$ cat src/rtl/bus_arbiter_n_if.sv
// Request/grant bundle shared between N bus masters and bus_arbiter_n.
// Latency: none, this file only carries wires.
// Backpressure: none; req/lock are levels and the grant is a level.
interface bus_arbiter_n_if #(
  parameter int N_MASTERS = 4,
  parameter int IDW       = $clog2(N_MASTERS)
);
  logic [N_MASTERS-1:0] req;
  logic [N_MASTERS-1:0] lock;
  logic [N_MASTERS-1:0] grnt;
  logic [IDW-1:0]       owner_id;
  logic                 locked;
  logic                 grnt_chg;

  // Requesting side: masters drive req/lock and observe the grant.
  modport master (
    output req,
    output lock,
    input  grnt,
    input  owner_id,
    input  locked,
    input  grnt_chg
  );

  // Arbiter side.
  modport slave (
    input  req,
    input  lock,
    output grnt,
    output owner_id,
    output locked,
    output grnt_chg
  );
endinterface

$ cat src/rtl/bus_arbiter_n.sv
// N-master bus arbiter: fixed-priority or round-robin, bus parking, lock, hold-limit preemption.
// Latency: 1 cycle from sampled req to grant; grnt decoded from the registered owner.
// Backpressure: none; a master keeps req high until granted, lock holds the bus against preemption.
module bus_arbiter_n #(
  parameter int N_MASTERS = 4,
  parameter int RR_MODE   = 1,
  parameter int MAX_HOLD  = 16,
  parameter int IDW       = $clog2(N_MASTERS)
) (
  input  logic           clk,
  input  logic           rst_n,
  bus_arbiter_n_if.slave bus
);

  localparam logic [1:0] ST_PARK   = 2'd0;
  localparam logic [1:0] ST_BUSY   = 2'd1;
  localparam logic [1:0] ST_LOCKED = 2'd2;

  logic [1:0]           r_state;
  logic [IDW-1:0]       r_owner;
  logic [7:0]           r_hold_cnt;
  logic                 r_grnt_chg;

  logic [1:0]           w_nxt_state;
  logic [IDW-1:0]       w_nxt_owner;
  logic [7:0]           w_nxt_hold;
  logic [N_MASTERS-1:0] w_grnt;
  logic [N_MASTERS-1:0] w_oth;
  logic [IDW:0]         w_pick_all;
  logic [IDW:0]         w_pick_oth;
  logic                 w_own_req;
  logic                 w_own_lock;
  logic                 w_oth_req;
  logic                 w_hold_exp;
  logic                 w_rearb;
  logic                 w_preempt;

  // Returns {found, index}. Round robin searches owner+1 upward with wrap, so the
  // owner itself is the last candidate; fixed priority takes the lowest index.
  function automatic logic [IDW:0] f_pick(input logic [N_MASTERS-1:0] i_cand,
                                          input logic [IDW-1:0]       i_own);
    logic [IDW:0]   v_res;
    logic [IDW:0]   v_sum;
    logic [IDW-1:0] v_idx;
    v_res = '0;
    v_sum = '0;
    v_idx = '0;
    if (RR_MODE != 0) begin
      for (int k = 1; k <= N_MASTERS; k++) begin
        v_sum = {1'b0, i_own} + (IDW+1)'(k);
        if (v_sum >= (IDW+1)'(N_MASTERS)) begin
          v_sum = v_sum - (IDW+1)'(N_MASTERS);
        end
        v_idx = v_sum[IDW-1:0];
        if (!v_res[IDW] && i_cand[v_idx]) begin
          v_res = {1'b1, v_idx};
        end
      end
    end else begin
      for (int k = 0; k < N_MASTERS; k++) begin
        v_idx = IDW'(k);
        if (!v_res[IDW] && i_cand[v_idx]) begin
          v_res = {1'b1, v_idx};
        end
      end
    end
    return v_res;
  endfunction

  // One-hot grant decoded from the owner register, so it is never empty or multi-hot.
  always_comb begin
    w_grnt          = '0;
    w_grnt[r_owner] = 1'b1;
  end

  // Next owner/state: re-arbitrate when the owner lets go, lock on request,
  // preempt a non-locked owner once its contended hold reaches MAX_HOLD.
  always_comb begin
    w_oth       = bus.req & ~w_grnt;
    w_own_req   = bus.req[r_owner];
    w_own_lock  = bus.lock[r_owner];
    w_oth_req   = |w_oth;
    w_pick_all  = f_pick(bus.req, r_owner);
    w_pick_oth  = f_pick(w_oth, r_owner);
    w_hold_exp  = (MAX_HOLD != 0) && (r_hold_cnt == 8'(MAX_HOLD));
    w_nxt_state = r_state;
    w_nxt_owner = r_owner;
    w_rearb     = 1'b0;
    w_preempt   = 1'b0;

    case (r_state)
      ST_PARK: begin
        w_rearb = 1'b1;
      end
      ST_BUSY: begin
        if (!w_own_req) begin
          w_rearb = 1'b1;
        end else if (w_own_lock) begin
          w_nxt_state = ST_LOCKED;
        end else if (w_hold_exp && w_oth_req) begin
          w_preempt = 1'b1;
        end
      end
      ST_LOCKED: begin
        if (!w_own_req) begin
          w_rearb = 1'b1;
        end else if (!w_own_lock) begin
          w_nxt_state = ST_BUSY;
        end
      end
      default: begin
        // Unused encoding: recover by arbitrating as if parked.
        w_rearb = 1'b1;
      end
    endcase

    if (w_rearb) begin
      if (w_pick_all[IDW]) begin
        w_nxt_owner = w_pick_all[IDW-1:0];
        w_nxt_state = bus.lock[w_pick_all[IDW-1:0]] ? ST_LOCKED : ST_BUSY;
      end else begin
        // Nobody wants the bus: park it on the current owner.
        w_nxt_state = ST_PARK;
      end
    end else if (w_preempt) begin
      w_nxt_owner = w_pick_oth[IDW-1:0];
      w_nxt_state = bus.lock[w_pick_oth[IDW-1:0]] ? ST_LOCKED : ST_BUSY;
    end
  end

  // Hold counter only runs while the same owner stays BUSY under contention;
  // re-winning the bus as the same owner does not reset it.
  always_comb begin
    if ((w_nxt_owner != r_owner) || (w_nxt_state != ST_BUSY)) begin
      w_nxt_hold = 8'd0;
    end else if ((r_state == ST_BUSY) && w_oth_req && (r_hold_cnt != 8'hFF)) begin
      w_nxt_hold = r_hold_cnt + 8'd1;
    end else begin
      w_nxt_hold = r_hold_cnt;
    end
  end

  // State registers; reset parks the bus on master 0 and drops any lock.
  always_ff @(posedge clk) begin
    if (!rst_n) begin
      r_state    <= ST_PARK;
      r_owner    <= '0;
      r_hold_cnt <= 8'd0;
      r_grnt_chg <= 1'b0;
    end else begin
      r_state    <= w_nxt_state;
      r_owner    <= w_nxt_owner;
      r_hold_cnt <= w_nxt_hold;
      r_grnt_chg <= (w_nxt_owner != r_owner);
    end
  end

  assign bus.grnt     = w_grnt;
  assign bus.owner_id = r_owner;
  assign bus.locked   = (r_state == ST_LOCKED);
  assign bus.grnt_chg = r_grnt_chg;

endmodule
$ cat src/flat_wrapper.sv
// flat-port wrapper written by rule: the top's interface ports become plain ports
module bus_arbiter_n_flat 
#(
  parameter int N_MASTERS = 4,
  parameter int RR_MODE   = 1,
  parameter int MAX_HOLD  = 16,
  parameter int IDW       = $clog2(N_MASTERS)
)
  (clk, rst_n, bus_req, bus_lock, bus_grnt, bus_owner_id, bus_locked, bus_grnt_chg);
  bus_arbiter_n_if #(.N_MASTERS(N_MASTERS), .IDW(IDW)) bus_i ();
  input  logic clk;
  input  logic rst_n;
  input wire logic [$bits(bus_i.req)-1:0] bus_req;
  input wire logic [$bits(bus_i.lock)-1:0] bus_lock;
  output wire logic [$bits(bus_i.grnt)-1:0] bus_grnt;
  output wire logic [$bits(bus_i.owner_id)-1:0] bus_owner_id;
  output wire logic [$bits(bus_i.locked)-1:0] bus_locked;
  output wire logic [$bits(bus_i.grnt_chg)-1:0] bus_grnt_chg;
  assign bus_i.req = bus_req;
  assign bus_i.lock = bus_lock;
  assign bus_grnt = bus_i.grnt;
  assign bus_owner_id = bus_i.owner_id;
  assign bus_locked = bus_i.locked;
  assign bus_grnt_chg = bus_i.grnt_chg;
  bus_arbiter_n #(.N_MASTERS(N_MASTERS), .RR_MODE(RR_MODE), .MAX_HOLD(MAX_HOLD), .IDW(IDW)) u_core (.clk(clk), .rst_n(rst_n), .bus(bus_i));
endmodule
$ cat config.mk
export PLATFORM = ihp-sg13g2
export DESIGN_NAME = bus_arbiter_n_flat
export DESIGN_NICKNAME = d
export VERILOG_FILES = /design/src/rtl/bus_arbiter_n_if.sv /design/src/rtl/bus_arbiter_n.sv /design/src/flat_wrapper.sv
export SDC_FILE = /design/constraint.sdc
export NUM_CORES = 1
export LEC_CHECK = 0
export BUFFER_PORTS_ARGS = -buffer_cell sg13g2_buf_2
export CAP_MARGIN = 0
export CORE_UTILIZATION = 40
export CTS_BUF_LIST = sg13g2_buf_8
export CTS_CLUSTER_DIAMETER = 100
export CTS_CLUSTER_SIZE = 5
export DETAILED_ROUTE_END_ITERATION = 6
export SLEW_MARGIN = 0
export SYNTH_ARGS = -nofsm -noshare
export SYNTH_HDL_FRONTEND = slang
export SYNTH_SLANG_ARGS = --single-unit
$ cat constraint.sdc
create_clock -name clk -period 1.6 [get_ports clk]
set_clock_uncertainty 0.15 [all_clocks]
set_input_delay 0.32 -clock clk [delete_from_list [all_inputs] [get_ports clk]]
set_output_delay 0.32 -clock clk [all_outputs]
set_load 0.02 [all_outputs]
-- Word level (Yosys, flattened, before mapping)
Index checks and enable logic that the tools add are counted.
- bits in registers: 13
- bits of input ports: 10
- output and inout bits: 8
- word-level logic and storage cells: 111
- add/sub/neg operators: 9
- order comparisons: 12
- eq/ne operators: 6
- muxes and demuxes: 57
- bitwise gates (word level): 3
- reduce and logical (&&, ||, !) cells: 20
- operators by type and width (operator ; number):
    $mux 2 ; 17
    $bmux 1 s2 ; 12
    $lt 2x3->1 const B ; 7
    $mux 3 ; 7
    $mux 1 ; 19
    $ge 3x3->1 const B ; 4
    $logic_and 1x1->1 ; 10
    $add 8x1->8 const B ; 1
    $eq 8x5->1 const B ; 1
    $ne 8x8->1 const B ; 1
    $sub 2x1->2 const B ; 4
    $add 2x2->3 const B ; 2
    $logic_not 1->1 ; 6
    $and 4x4->4 ; 1
    $not 4->4 ; 1
    $pmux 2 s2 ; 1
    $reduce_or 2->1 ; 2
    $reduce_or 4->1 ; 1
    $add 2x1->3 const B ; 1
    $add 2x3->3 const B ; 1
    $demux 1 s2 ; 1
    $eq 2x1->1 const B ; 1
    $eq 2x2->1 const B ; 1
    $ge 2x1->1 const B ; 1
    other kinds (4) ; 4

-- Depth between registers and ports, before layout
Gate-level depths: netlist of the first run.
- depth in word-level cells: 26
- depth in mapped cells: 9
- depth with buffers taken out: 6

-- Worst setup path after synthesis of the first run
OpenSTA, ideal clock, no wires.
- path type: register -> register
- start: reg u_core.r_owner[1] (netlist: u_core.bus.owner_id[1])
- end: reg u_core.r_hold_cnt[3]
- library setup time: 0.138 ns
- arrival: 1.353 ns
- data required time: 1.312 ns
- setup slack: -0.041 ns
- stages on the path, launching flop included: 10
- buffers on the path: 3
- period minus slack after synthesis: 1.641 ns
- cell sequence: dfrbpq_1 buf_16 buf_16 and2_1 nand2b_1 a221oi_1 mux4_1 a21o_2 buf_8 a221oi_1
- longest elaborated chain between the ends: 26
- elaborated cells between the ends (all ways): 94
- classes of those cells: 8 x add/sub; 6 x order compare; 2 x eq/ne; 57 x mux; 2 x bitwise; 19 x reduce/logical
- ends and longest elaborated chain (what ; line ; RTL):
    from (decl) ; bus_arbiter_n.sv:20 ; logic [IDW-1:0] r_owner;
    from (signal assigned) ; bus_arbiter_n.sv:152 ; r_owner <= w_nxt_owner;
    $lt 2x3->1 (implied by the code) or $ge 2x1->1 (tied branches) ; bus_arbiter_n.sv:73 ; w_grnt[r_owner] = 1'b1;
    $logic_and 1x1->1 (implied by the code) ; bus_arbiter_n.sv:73 ;
    $mux 1 (implied by the code) ; bus_arbiter_n.sv:73 ;
    $demux 1 s2 * ; bus_arbiter_n.sv:73 ;
    named net bus_grnt[3] ; flat_wrapper.sv:15 ; output wire logic [$bits(bus_i.grnt)-1:0] bus_grnt;
    $not 4->4 * ; bus_arbiter_n.sv:79 ; w_oth = bus.req & ~w_grnt;
    $and 4x4->4 * ; bus_arbiter_n.sv:79 ;
    $bmux 1 s2 ; bus_arbiter_n.sv:55 ; if (!v_res[IDW] && i_cand[v_idx]) begin
    [... 11 more ...] ; -- ;
    $bmux 1 s2 ; bus_arbiter_n.sv:127 ; w_nxt_state = bus.lock[w_pick_oth[IDW-1:0]] ? ST_LOCKED : ST_BUSY;
    $mux 1 (implied by the code) ; bus_arbiter_n.sv:127 ;
    $mux 2 ; bus_arbiter_n.sv:127 ;
    $mux 2 ; bus_arbiter_n.sv:125 ; end else if (w_preempt) begin
    $mux 2 ; bus_arbiter_n.sv:117 ; if (w_rearb) begin
    $ne 2x1->1 ; bus_arbiter_n.sv:134 ; if ((w_nxt_owner != r_owner) || (w_nxt_state != ST_BUSY)) begin
    $logic_or 1x1->1 ; bus_arbiter_n.sv:134 ;
    $reduce_or 2->1 (no line) ; -- ;
    to (signal assigned) ; bus_arbiter_n.sv:153 ; r_hold_cnt <= w_nxt_hold;
    to (decl) ; bus_arbiter_n.sv:21 ; logic [7:0] r_hold_cnt;
The timed path passes the listed nets; every way through them passes the cells marked *. The select of a mux whose other input is x is not followed.
A chain may end at the register's enable or synchronous reset.

-- Final worst setup path of the first run
- start: reg u_core.r_owner[1] (netlist: u_core.bus.owner_id[1])
- end: reg u_core.r_hold_cnt[1]
- longest elaborated chain between the ends: 26
- elaborated cells between the ends (all ways): 94
- classes of those cells: 8 x add/sub; 6 x order compare; 2 x eq/ne; 57 x mux; 2 x bitwise; 19 x reduce/logical
- ends and longest elaborated chain (what ; line):
    $lt 2x3->1 (implied by the code) or $ge 2x1->1 (tied branches) ; bus_arbiter_n.sv:73
    $logic_and 1x1->1 (implied by the code) ; bus_arbiter_n.sv:73
    $mux 1 (implied by the code) ; bus_arbiter_n.sv:73
    $demux 1 s2 ; bus_arbiter_n.sv:73
    $not 4->4 ; bus_arbiter_n.sv:79
    $and 4x4->4 ; bus_arbiter_n.sv:79
    $bmux 1 s2 ; bus_arbiter_n.sv:55
    $mux 1 (implied by the code) ; bus_arbiter_n.sv:55
    [... 10 more ...] ; --
    $bmux 1 s2 ; bus_arbiter_n.sv:127
    $mux 1 (implied by the code) ; bus_arbiter_n.sv:127
    $mux 2 ; bus_arbiter_n.sv:127
    $mux 2 ; bus_arbiter_n.sv:125
    $mux 2 ; bus_arbiter_n.sv:117
    $ne 2x1->1 ; bus_arbiter_n.sv:134
    $logic_or 1x1->1 ; bus_arbiter_n.sv:134
    $reduce_or 2->1 (no line) ; --
Parallel ways exist; a longest one is shown, timed or not. The select of a mux whose other input is x is not followed.

==> metrics, run 1 <==
outcome=complete, no violations; hold wc startpoint=u_core.r_hold_cnt[7]; TritonCTS clock tree=done; share of cells above drive strength 1=22.97%; clock buffer depth=2; area added between synthesis and finish=30.54%; Metal3 WL post-DR=1.829 mm; power spent charging and discharging nets=368.0 uW; number of flip-flops and latches in the synthesized netlist=13; count of pins over their slew limit=0; transition time at the pin with the least slew margin=233.7 ps; average cell area after synthesis=15.94 sq um; Max VDD drop=0.002418 V; Metal2 layer wirelength in the final routing=2.255 mm; ratio of total power to cell area=478.6 nW/um^2; number of unique standard cell types used by synthesis=33; source-to-sink clock delay at the later pin of the worst-skew pair=130 ps; sequential-to-total area share from yosys stat=30.98%; data arrival time of the critical path=1420 ps; max capacitance violation total=0; maximum cell stage delay along the critical path=240 ps; Sw Share=28.65%; Iteration-0 DRC Markers=60; Cell Rows=18; reg2reg setup slack=9 ps; data required time at the worst endpoint=1430 ps; hold path depth=2; average wire length per cell after detail routing=20.51 um; relative contribution of combinational cells to total power=43.2%; total CTS buffers=3; Synth Flop Type=sg13g2_dfrbpq_1; number of antenna violations at the first check in global routing=0; final cycle utilization of the critical path=99.43%; first-pass GRT wire length=6.962 mm; internal power contribution=916.3 uW; final design instance area without fill=2684 sq um; post-cts hold buffer count=0; Initial Utilization=42.53%; Total Die Area=11380 sq um; Die Wd=106.7 um; final-stage net count=220; clock share of power=16.8%; Core Region=4834 sq um; RD Place Congestion=0.5554; RR Endpoint=u_core.r_hold_cnt[1]; # clock sinks=13; sequential share of power=40.0%; deepest level of the CTS H-tree=1; setup repair after global routing missed its margin=true; hold slack final=185.3 ps; number of non-filler instances in the completed layout=209; Reg2Reg Launch Point=u_core.bus.owner_id[1]; worst hold path class=reg2reg; number of endpoints with negative hold slack in the final report=0; tap cells=0; global-route usage over all layers=5.425%; setup tns final=0 ps; top achievable clock speed=628.6 MHz; kind of critical path=reg2reg; cells on worst reg2reg path=6; kind of end point of the critical path=flip-flop; count of yosys warnings during synthesis=1; estimated wirelength of the detail-placed design=3.416 mm; peak fanout along the critical path=8; Worst-path clk slew=30 ps; end of the worst hold path=u_core.r_hold_cnt[7]; setup slack after layout=9.194 ps; count of TritonRoute iterations in the first routing pass=4; family of cells with the greatest summed delay on the critical path=compound AO/OA/AOI/OAI gates; instance area after placement=2513 sq um; grt total ovfl=0; Antenna diodes=0; wirelength, routed=4.286 mm; total of fill cells in the finished design=276; chip height=106.7 um; I/O pin cnt=18; crit path buf inv count=0; number of global-route vias before repair=1218; crit path cell chain=mux2_1 -> a22oi_1 -> and2_2 -> mux4_1 -> a21o_2 -> a221oi_1; count of input and output buffers=17; Slowest cell on crit path=sg13g2_dfrbpq_2; Leakage Power=0.1482 uW; root buf cell=sg13g2_buf_8; via count of the routed design=1229; synthesized instance count=129; worst relative slew slack=90.68%; DP Cell Count=197; final setup violation count=0; pin count of the biggest net entering global routing=9; routed length on Metal4=201 um; number of vias per cell after detailed routing=5.880; pins over their fanout limit=0; post-layout minimum cycle time=1591 ps; category of the worst setup path launch point=flip-flop; minimum setup slack after placement=-105.9 ps; DR DRC count=0; Routed Antenna Nets=0; combined area of all synthesized cells=2056 sq um
synth_stat cells (4+ instances only):
cell type	count	share of area, %
sg13g2_nand2_1	10	3.5
sg13g2_mux4_1	4	7.4
sg13g2_and2_1	4	1.8
sg13g2_nor2_1	10	3.5
sg13g2_a221oi_1	8	5.6
sg13g2_a21o_1	5	3.1
sg13g2_inv_1	9	2.4
sg13g2_or2_1	5	2.2
sg13g2_nand2b_1	7	3.1
sg13g2_mux2_1	4	3.5
sg13g2_a21oi_1	7	3.1
sg13g2_dfrbpq_1	13	31
sg13g2_nand3_1	6	2.6
sg13g2_nor2b_1	4	1.8
sg13g2_a22oi_1	5	2.6
layout make-up:
class	count	area, sq um	share of cell area (%)
clock inverters	1	5.443	0.2028
multi-input cells	101	1239	46.18
clock buffers	3	70.76	2.637
repair buffers	69	584.2	21.77
flip-flops and latches	13	640.5	23.87
tie cells	13	94.35	3.516
inverters	9	48.99	1.826
worst max path at each step:
| stage | from | end | slack (ps) | cells past startpoint |
|---|---|---|---|---|
| after floorplan | u_core.bus.owner_id[1] | u_core.r_hold_cnt[3] | 4 | 9 |
| after global placement | bus_req[0] | u_core.r_hold_cnt[7] | -60 | 7 |
| after detailed placement | bus_req[1] | u_core.r_hold_cnt[1] | -110 | 7 |
| after CTS | u_core.bus.owner_id[1] | u_core.r_hold_cnt[1] | 0.4 | 6 |
| after global routing | u_core.bus.owner_id[1] | u_core.r_hold_cnt[7] | -50 | 7 |
| final | u_core.bus.owner_id[1] | u_core.r_hold_cnt[1] | 9 | 6 |
tightest hold or removal path, cell delays in order, from the launching register on:
cell,delay (ps)
sg13g2_dfrbpq_1,190
sg13g2_inv_1,50
sg13g2_a221oi_1,70
kinds of logic (layout without fill, tap and decap cells):
family	count (synthesis)	count (layout)	share of synthesized area, %
AOI/OAI and AO/OA	29	29	16.50
and+or+nand+nor	61	61	28.78
muxes	10	10	12.89
other	1	13	0.3531
xor gates and xnor gates	1	1	0.7062
buffers and inverters	14	82	9.798
DFF	13	13	30.98
state kept, by name, summed over array words and instances (netlist names):
| name | flops |
|---|---|
| u_core.r_hold_cnt | 8 |
| u_core.bus.owner_id | 2 |
| u_core.r_state | 2 |
| u_core.bus.grnt_chg | 1 |
cells in the final DEF (no fill, tap or decap), types with 2 or more instances in the layout:
cell,n
sg13g2_a21o_1,4
sg13g2_a21o_2,2
sg13g2_a21oi_1,6
sg13g2_a221oi_1,8
sg13g2_a22oi_1,5
sg13g2_and2_1,4
sg13g2_and4_1,2
sg13g2_buf_1,40
sg13g2_buf_2,25
sg13g2_buf_4,3
sg13g2_buf_8,4
sg13g2_dfrbpq_1,11
sg13g2_dfrbpq_2,2
sg13g2_inv_1,10
sg13g2_mux2_1,4
sg13g2_mux2_2,2
sg13g2_mux4_1,4
sg13g2_nand2_1,10
sg13g2_nand2b_1,7
sg13g2_nand3_1,6
sg13g2_nand4_1,2
sg13g2_nor2_1,10
sg13g2_nor2b_1,3
sg13g2_nor2b_2,2
sg13g2_nor4_2,4
sg13g2_o21ai_1,3
sg13g2_or2_1,5
sg13g2_tiehi,13
power by group through the flow:
stage	sequential, uW	clock [uW]	combinational [uW]
after floorplan	514	0	397
after global placement	516	0	507
after detailed placement	518	0	519
after CTS	514	222	529
after global routing	517	234	609
final	514	216	554
per-layer routing:
layer / GRT usage, % / vias up / part of all wire [%]
Metal1: - / 638 / -
Metal2: 14.16 / 549 / 53
Metal3: 8.076 / 42 / 43
Metal4: 0.2159 / 0 / 4.7
Metal5: 0 / - / 0
stage by stage:
step | util [%] | power [uW]
after CTS | 54.05 | 1266
after detailed placement | 51.99 | 1038
after global placement | 51.99 | 1023
after floorplan | - | 910.6
final | 55.52 | 1284
after global routing | 55.52 | 1360
repair_timing:
action,in CTS,in global routing
setup buffers,2,6
cloned,0,0
setup endpoints to repair,7,9
hold endpoints to repair,0,0
pin swaps,0,13
gates resized for setup,2,6
Power figures use the tool's default switching activity.
==> inputs of run 2 (changes only) <==
BUFFER_PORTS_ARGS = -buffer_cell sg13g2_buf_4   (was -buffer_cell sg13g2_buf_2)
==> run 2 against run 1 <==
Compared with the run above: count of clock-buffer cells in the layout unchanged; critical path depth increased by 3; combinational power increased by 10%; worst setup slack improved by 2.8 ps; sequential share of layout area decreased by 0.74 points; critical endpoint is now u_core.r_state[0]; largest cell class unchanged; highest routed layer unchanged.
==> metrics, run 2 (synthesized netlist as in run 1, its figures left out) <==
number of flip-flops in the largest register=8 (unchanged); worst relative slew slack=91.00% (+0.32 points); RR Endpoint=u_core.r_state[0]; kind of end point of the critical path=flip-flop; worst hold path class=reg2reg; reg2reg setup slack=10 ps (about the same); max capacitance violation total=0 (unchanged); average wire length per cell after detail routing=21.96 um (+7.1%); Die Wd=106.7 um (unchanged); count of pins over their slew limit=0 (unchanged); Worst-path clk slew=30 ps (about the same); post-cts hold buffer count=0 (unchanged); most common cell after layout, fill and taps aside=sg13g2_buf_1; transition time at the pin with the least slew margin=225.7 ps (-7.974 ps); top achievable clock speed=629.7 MHz (+0.17%); Iteration-0 DRC Markers=107 (+78%); end of the worst hold path=u_core.r_hold_cnt[3]; I/O pin cnt=18 (unchanged); ratio of total power to cell area=484.4 nW/um^2 (+1.2%); wirelength, routed=4.480 mm (+4.5%); source-to-sink clock delay at the later pin of the worst-skew pair=130 ps (about the same); # clock sinks=13 (unchanged); tap cells=0 (unchanged); crit path cell chain=buf_8 -> mux2_1 -> nor4_2 -> buf_2 -> nor4_2 -> and2_1 -> a21o_2 -> buf_1 -> a21oi_2; clock buffer depth=2 (unchanged); Critical Path Most Common Cell=sg13g2_nor4_2; via count of the routed design=1230 (+0.081%); sequential share of power=38.3% (-1.7 points); Reg2Reg Launch Point=u_core.bus.owner_id[1]; clock share of power=16.2% (-0.6 points); setup repair after global routing missed its margin=true; number of non-filler instances in the completed layout=204 (-2.4%); number of antenna violations at the first check in global routing=0 (unchanged); number of global-route vias before repair=1180 (-3.1%); setup slack after layout=11.97 ps (+2.772 ps); estimated wirelength of the detail-placed design=3.501 mm (+2.5%); data required time at the worst endpoint=1450 ps (+20 ps); pins over their fanout limit=0 (unchanged); number of endpoints with negative hold slack in the final report=0 (unchanged); final standard cell utilization of the core=57.28% (+1.8 points); commonest cells after routing, fill and taps aside=sg13g2_buf_1, sg13g2_buf_4, sg13g2_tiehi; hold wc startpoint=u_core.r_hold_cnt[3]; relative contribution of combinational cells to total power=45.5% (+2.3 points); Cell Rows=18 (unchanged); kind of critical path=reg2reg; final-stage net count=215 (-2.3%); minimum setup slack after placement=-90.81 ps (+15.12 ps); first-pass GRT wire length=7.149 mm (+2.7%); Leakage Power=0.1437 uW (-3.0%); area added between synthesis and finish=34.69%; TritonCTS clock tree=done; hold slack final=171.7 ps (-13.58 ps); global-route usage over all layers=5.706% (+0.28 points); hold path depth=2 (unchanged); total of fill cells in the finished design=282 (+2.2%); total CTS buffers=3 (unchanged); power spent charging and discharging nets=384.2 uW (+4.4%); Slowest cell on crit path=sg13g2_dfrbpq_2; number of vias per cell after detailed routing=6.029 (+2.5%); setup tns final=0 ps (unchanged); DR DRC count=0 (unchanged); Antenna diodes=0 (unchanged); Total Die Area=11380 sq um (unchanged); DP Cell Count=193 (-2.0%); internal power contribution=956.9 uW (+4.4%); RD Place Congestion=0.5449 (-1.9%); start point of the critical path=u_core.bus.owner_id[1]; deepest level of the CTS H-tree=1 (unchanged); Max VDD drop=0.004688 V (+94%); final setup violation count=0 (unchanged); category of the worst setup path launch point=flip-flop; Core Region=4834 sq um (unchanged); share of cells above drive strength 1=24.51% (+1.5 points); cells on worst reg2reg path=9 (+3); grt total ovfl=0 (unchanged); Routed Antenna Nets=0 (unchanged); root buf cell=sg13g2_buf_8; count of input and output buffers=17 (unchanged); count of TritonRoute iterations in the first routing pass=4 (unchanged); peak fanout along the critical path=8 (unchanged); largest reg by FF count=u_core.r_hold_cnt; data arrival time of the critical path=1440 ps (+20 ps); post-layout minimum cycle time=1588 ps (-2.772 ps); pin count of the biggest net entering global routing=9 (unchanged); maximum cell stage delay along the critical path=240 ps (about the same); Sw Share=28.65% (about the same); chip height=106.7 um (unchanged); Initial Utilization=42.53% (unchanged); outcome=complete, no violations; final cycle utilization of the critical path=99.25% (-0.17 points)
==> run 2: changes by cell type in the layout (fill, tap and decap cells not counted), moves of 2 or more <==
cell            previous run  this run
sg13g2_a21oi_1             6         4
sg13g2_buf_1              40        37
sg13g2_buf_8               4         6
sg13g2_a21oi_2             1         3
sg13g2_buf_2              25         6
sg13g2_buf_4               3        18
==> run 2: worst max-delay path: cells and delay by family, from the launching register on <==
kind,cells,cell delay (ps)
buf+inv,3,320
simple gates,3,310
compound gates,2,280
flops,1,240
mux,1,160
==> run 2: power by group through the flow <==
| stage | combinational, uW | clock (uW) | sequential, uW |
|---|---|---|---|
| after floorplan | 397 | 0 | 514 |
| after global placement | 525 | 0 | 514 |
| after detailed placement | 536 | 0 | 516 |
| after CTS | 541 | 229 | 512 |
| after global routing | 659 | 237 | 518 |
| final | 610 | 218 | 514 |
==> run 2: worst max path at each step <==
| stage | end | slack (ps) | cells after the start |
|---|---|---|---|
| 6_report | u_core.r_state[0] | 10 | 9 |
| 5_1_grt | u_core.r_hold_cnt[1] | -70 | 10 |
| 4_1_cts | u_core.r_state[0] | 9 | 8 |
| 3_5_place_dp | u_core.r_state[0] | -90 | 8 |
| 3_3_place_gp | u_core.r_hold_cnt[0] | -60 | 8 |
| 2_1_floorplan | u_core.r_hold_cnt[3] | 4 | 9 |
==> run 2: through the flow <==
step | instance area [sq um] | power, uW
global route | 2769 | 1414
finish | 2769 | 1341
detailed placement | 2542 | 1051
global placement | 2542 | 1039
CTS | 2631 | 1281
floorplan | 2145 | 910.6
==> run 2: timing repair <==
| item | 4_1_cts | 5_1_grt |
|---|---|---|
| cloned | 0 | 0 |
| setup endpoints to repair | 4 | 11 |
| resized for setup | 2 | 15 |
| setup buffers | 0 | 7 |
| pin swaps | 1 | 15 |
==> run 2: final cells by class <==
cell class | instances | area [sq um] | share of cell area [%]
Timing Repair Buffer | 64 | 655.0 | 23.66
Sequential cell | 13 | 640.5 | 23.13
Tie cell | 13 | 94.35 | 3.408
Clock buffer | 3 | 70.76 | 2.556
Multi-Input combinational cell | 101 | 1252 | 45.22
Inverter | 9 | 50.80 | 1.835
Clock inverter | 1 | 5.443 | 0.1966
==> run 2: routing by layer <==
| metal | vias to the layer above | GRT usage, % | wire (um) |
|---|---|---|---|
| Metal3 | 61 | 8.372 | 1804 |
| Metal2 | 540 | 15.28 | 2413 |
| Metal5 | - | 0 | 0 |
| Metal1 | 629 | - | - |
| Metal4 | 0 | 0 | 262 |
==> inputs of run 3 (changes only) <==
clock period = 2.03 ns   (was 1.6 ns; I/O delays follow)
==> run 3 against run 2 <==
Compared with the run above: largest cell class unchanged; die area stayed put; critical endpoint is now u_core.r_hold_cnt[0]; routed wire length is 18% lower; count of clock-buffer cells in the layout unchanged; sequential share of layout area grew 3.7 points; cell count fell by 19%; flip-flop and latch count did not move; total power down 29%; worst hold slack better by 9.7 ps; largest power group is now registers.
==> metrics, run 3 (synthesized netlist as in run 1, its figures left out) <==
max capacitance violation total=0 (unchanged); total of fill cells in the finished design=287 (+1.8%); I/O pin cnt=18 (unchanged); total CTS buffers=3 (unchanged); number of antenna violations at the first check in global routing=0 (unchanged); kind of critical path=reg2reg; first-pass GRT wire length=6.141 mm (-14%); most common cell after layout, fill and taps aside=sg13g2_buf_4; number of global-route vias before repair=1074 (-9.0%); global-route usage over all layers=4.853% (-0.85 points); final setup violation count=0 (unchanged); kind of end point of the critical path=flip-flop; via count of the routed design=1075 (-13%); count of pins over their slew limit=0 (unchanged); Initial Utilization=42.53% (unchanged); TritonCTS clock tree=done; Total Die Area=11380 sq um (unchanged); number of setup buffers added after CTS=0 (unchanged); data required time at the worst endpoint=1890 ps (+440 ps); # clock sinks=13 (unchanged); grt total ovfl=0 (unchanged); pins over their fanout limit=0 (unchanged); area added between synthesis and finish=15.45%; Core Region=4834 sq um (unchanged); commonest cells after routing, fill and taps aside=sg13g2_buf_4, sg13g2_dfrbpq_1, sg13g2_tiehi; post-layout minimum cycle time=1786 ps (+198.4 ps); root buf cell=sg13g2_buf_8; outcome=complete, no violations; DR DRC count=0 (unchanged); setup slack after layout=243.6 ps (+231.6 ps); final-stage net count=176 (-18%); worst relative slew slack=85.74% (-5.3 points); clock share of power=18.2% (+2.0 points); average wire length per cell after detail routing=22.40 um (+2.0%); relative contribution of combinational cells to total power=39.8% (-5.7 points); wirelength, routed=3.696 mm (-18%); number of flip-flops in the largest register=8 (unchanged); Die Wd=106.7 um (unchanged); final cycle utilization of the critical path=88.00% (-11 points); Routed Antenna Nets=0 (unchanged); ratio of total power to cell area=399.9 nW/um^2 (-17%); power spent charging and discharging nets=269.4 uW (-30%); worst hold path class=reg2reg; number of gates resized after cts=0 (-2); category of the worst setup path launch point=flip-flop; setup repair after global routing missed its margin=false; source-to-sink clock delay at the later pin of the worst-skew pair=130 ps (about the same); Max VDD drop=0.003490 V (-26%); Antenna diodes=0 (unchanged); clock buffer depth=2 (unchanged); Worst-path clk slew=30 ps (about the same); final standard cell utilization of the core=49.10% (-8.2 points); Leakage Power=0.1646 uW (+15%); data arrival time of the critical path=1650 ps (+210 ps); chip height=106.7 um (unchanged); RD Place Congestion=0.5513 (+1.2%); share of cells above drive strength 1=18.18% (-6.3 points); number of vias per cell after detailed routing=6.515 (+8.1%); Cell Rows=18 (unchanged); setup tns final=0 ps (unchanged); Iteration-0 DRC Markers=61 (-43%); largest reg by FF count=u_core.r_hold_cnt; pin count of the biggest net entering global routing=9 (unchanged); sequential share of power=42.0% (+3.7 points); internal power contribution=679.5 uW (-29%); minimum setup slack after placement=217.9 ps (+308.7 ps); hold slack final=181.4 ps (+9.698 ps); number of endpoints with negative hold slack in the final report=0 (unchanged); Sw Share=28.39% (-0.26 points); deepest level of the CTS H-tree=1 (unchanged); count of input and output buffers=17 (unchanged); transition time at the pin with the least slew margin=357.5 ps (+131.8 ps); tap cells=0 (unchanged); peak fanout along the critical path=8 (unchanged); count of TritonRoute iterations in the first routing pass=4 (unchanged); post-cts hold buffer count=0 (unchanged); estimated wirelength of the detail-placed design=2.962 mm (-15%); top achievable clock speed=559.8 MHz (-11%)
## run 3: stage by stage
step,cell area [sq um],instances,power (uW)
floorplan,2143,141,716.7
detailed placement,2297,161,778.1
global placement,2297,161,773.3
CTS,2373,165,952.4
finish,2373,165,949.1
global route,2373,165,998.9
## run 3: area by class of cell
class / count / area (sq um) / area share (%)
clock inverter: 1 / 5.443 / 0.2294
multi-input combinational: 101 / 1210 / 50.99
inverter: 9 / 48.99 / 2.064
clock buffer: 3 / 70.76 / 2.982
timing repair buffer: 25 / 306.6 / 12.92
tie: 13 / 94.35 / 3.976
sequential: 13 / 636.9 / 26.83
## run 3: path summary, 6_finish.rpt
path	end	start	slack, ps	cells after the start
worst max-delay path	u_core.r_hold_cnt[0]	u_core.bus.owner_id[1]	240	8
worst min-delay path	u_core.r_hold_cnt[3]	u_core.r_hold_cnt[3]	180	2
worst max register to register	u_core.r_hold_cnt[0]	u_core.bus.owner_id[1]	240	8
worst min register to register	u_core.r_hold_cnt[3]	u_core.r_hold_cnt[3]	180	2
## run 3: critical path: stages, from the launching register on
cell,delay (ps)
sg13g2_dfrbpq_1,230
sg13g2_buf_2,170
sg13g2_mux4_1,270
sg13g2_nor4_1,220
sg13g2_and2_1,170
sg13g2_and2_1,120
sg13g2_a21o_2,170
sg13g2_buf_1,100
sg13g2_a21oi_1,60
## run 3: power groups by stage
stage               clock [uW]  combinational, uW  sequential, uW
floorplan                    0                313             404
global placement             0                373             401
detailed placement           0                376             402
CTS                        176                378             398
global route               185                413             401
finish                     173                378             398
## run 3: layer usage
metal | vias up | GRT usage (%) | routed length (um)
Metal4 | 0 | 0 | 157
Metal1 | 549 | - | -
Metal5 | - | 0 | 0
Metal3 | 33 | 7.715 | 1706
Metal2 | 493 | 12.22 | 1832
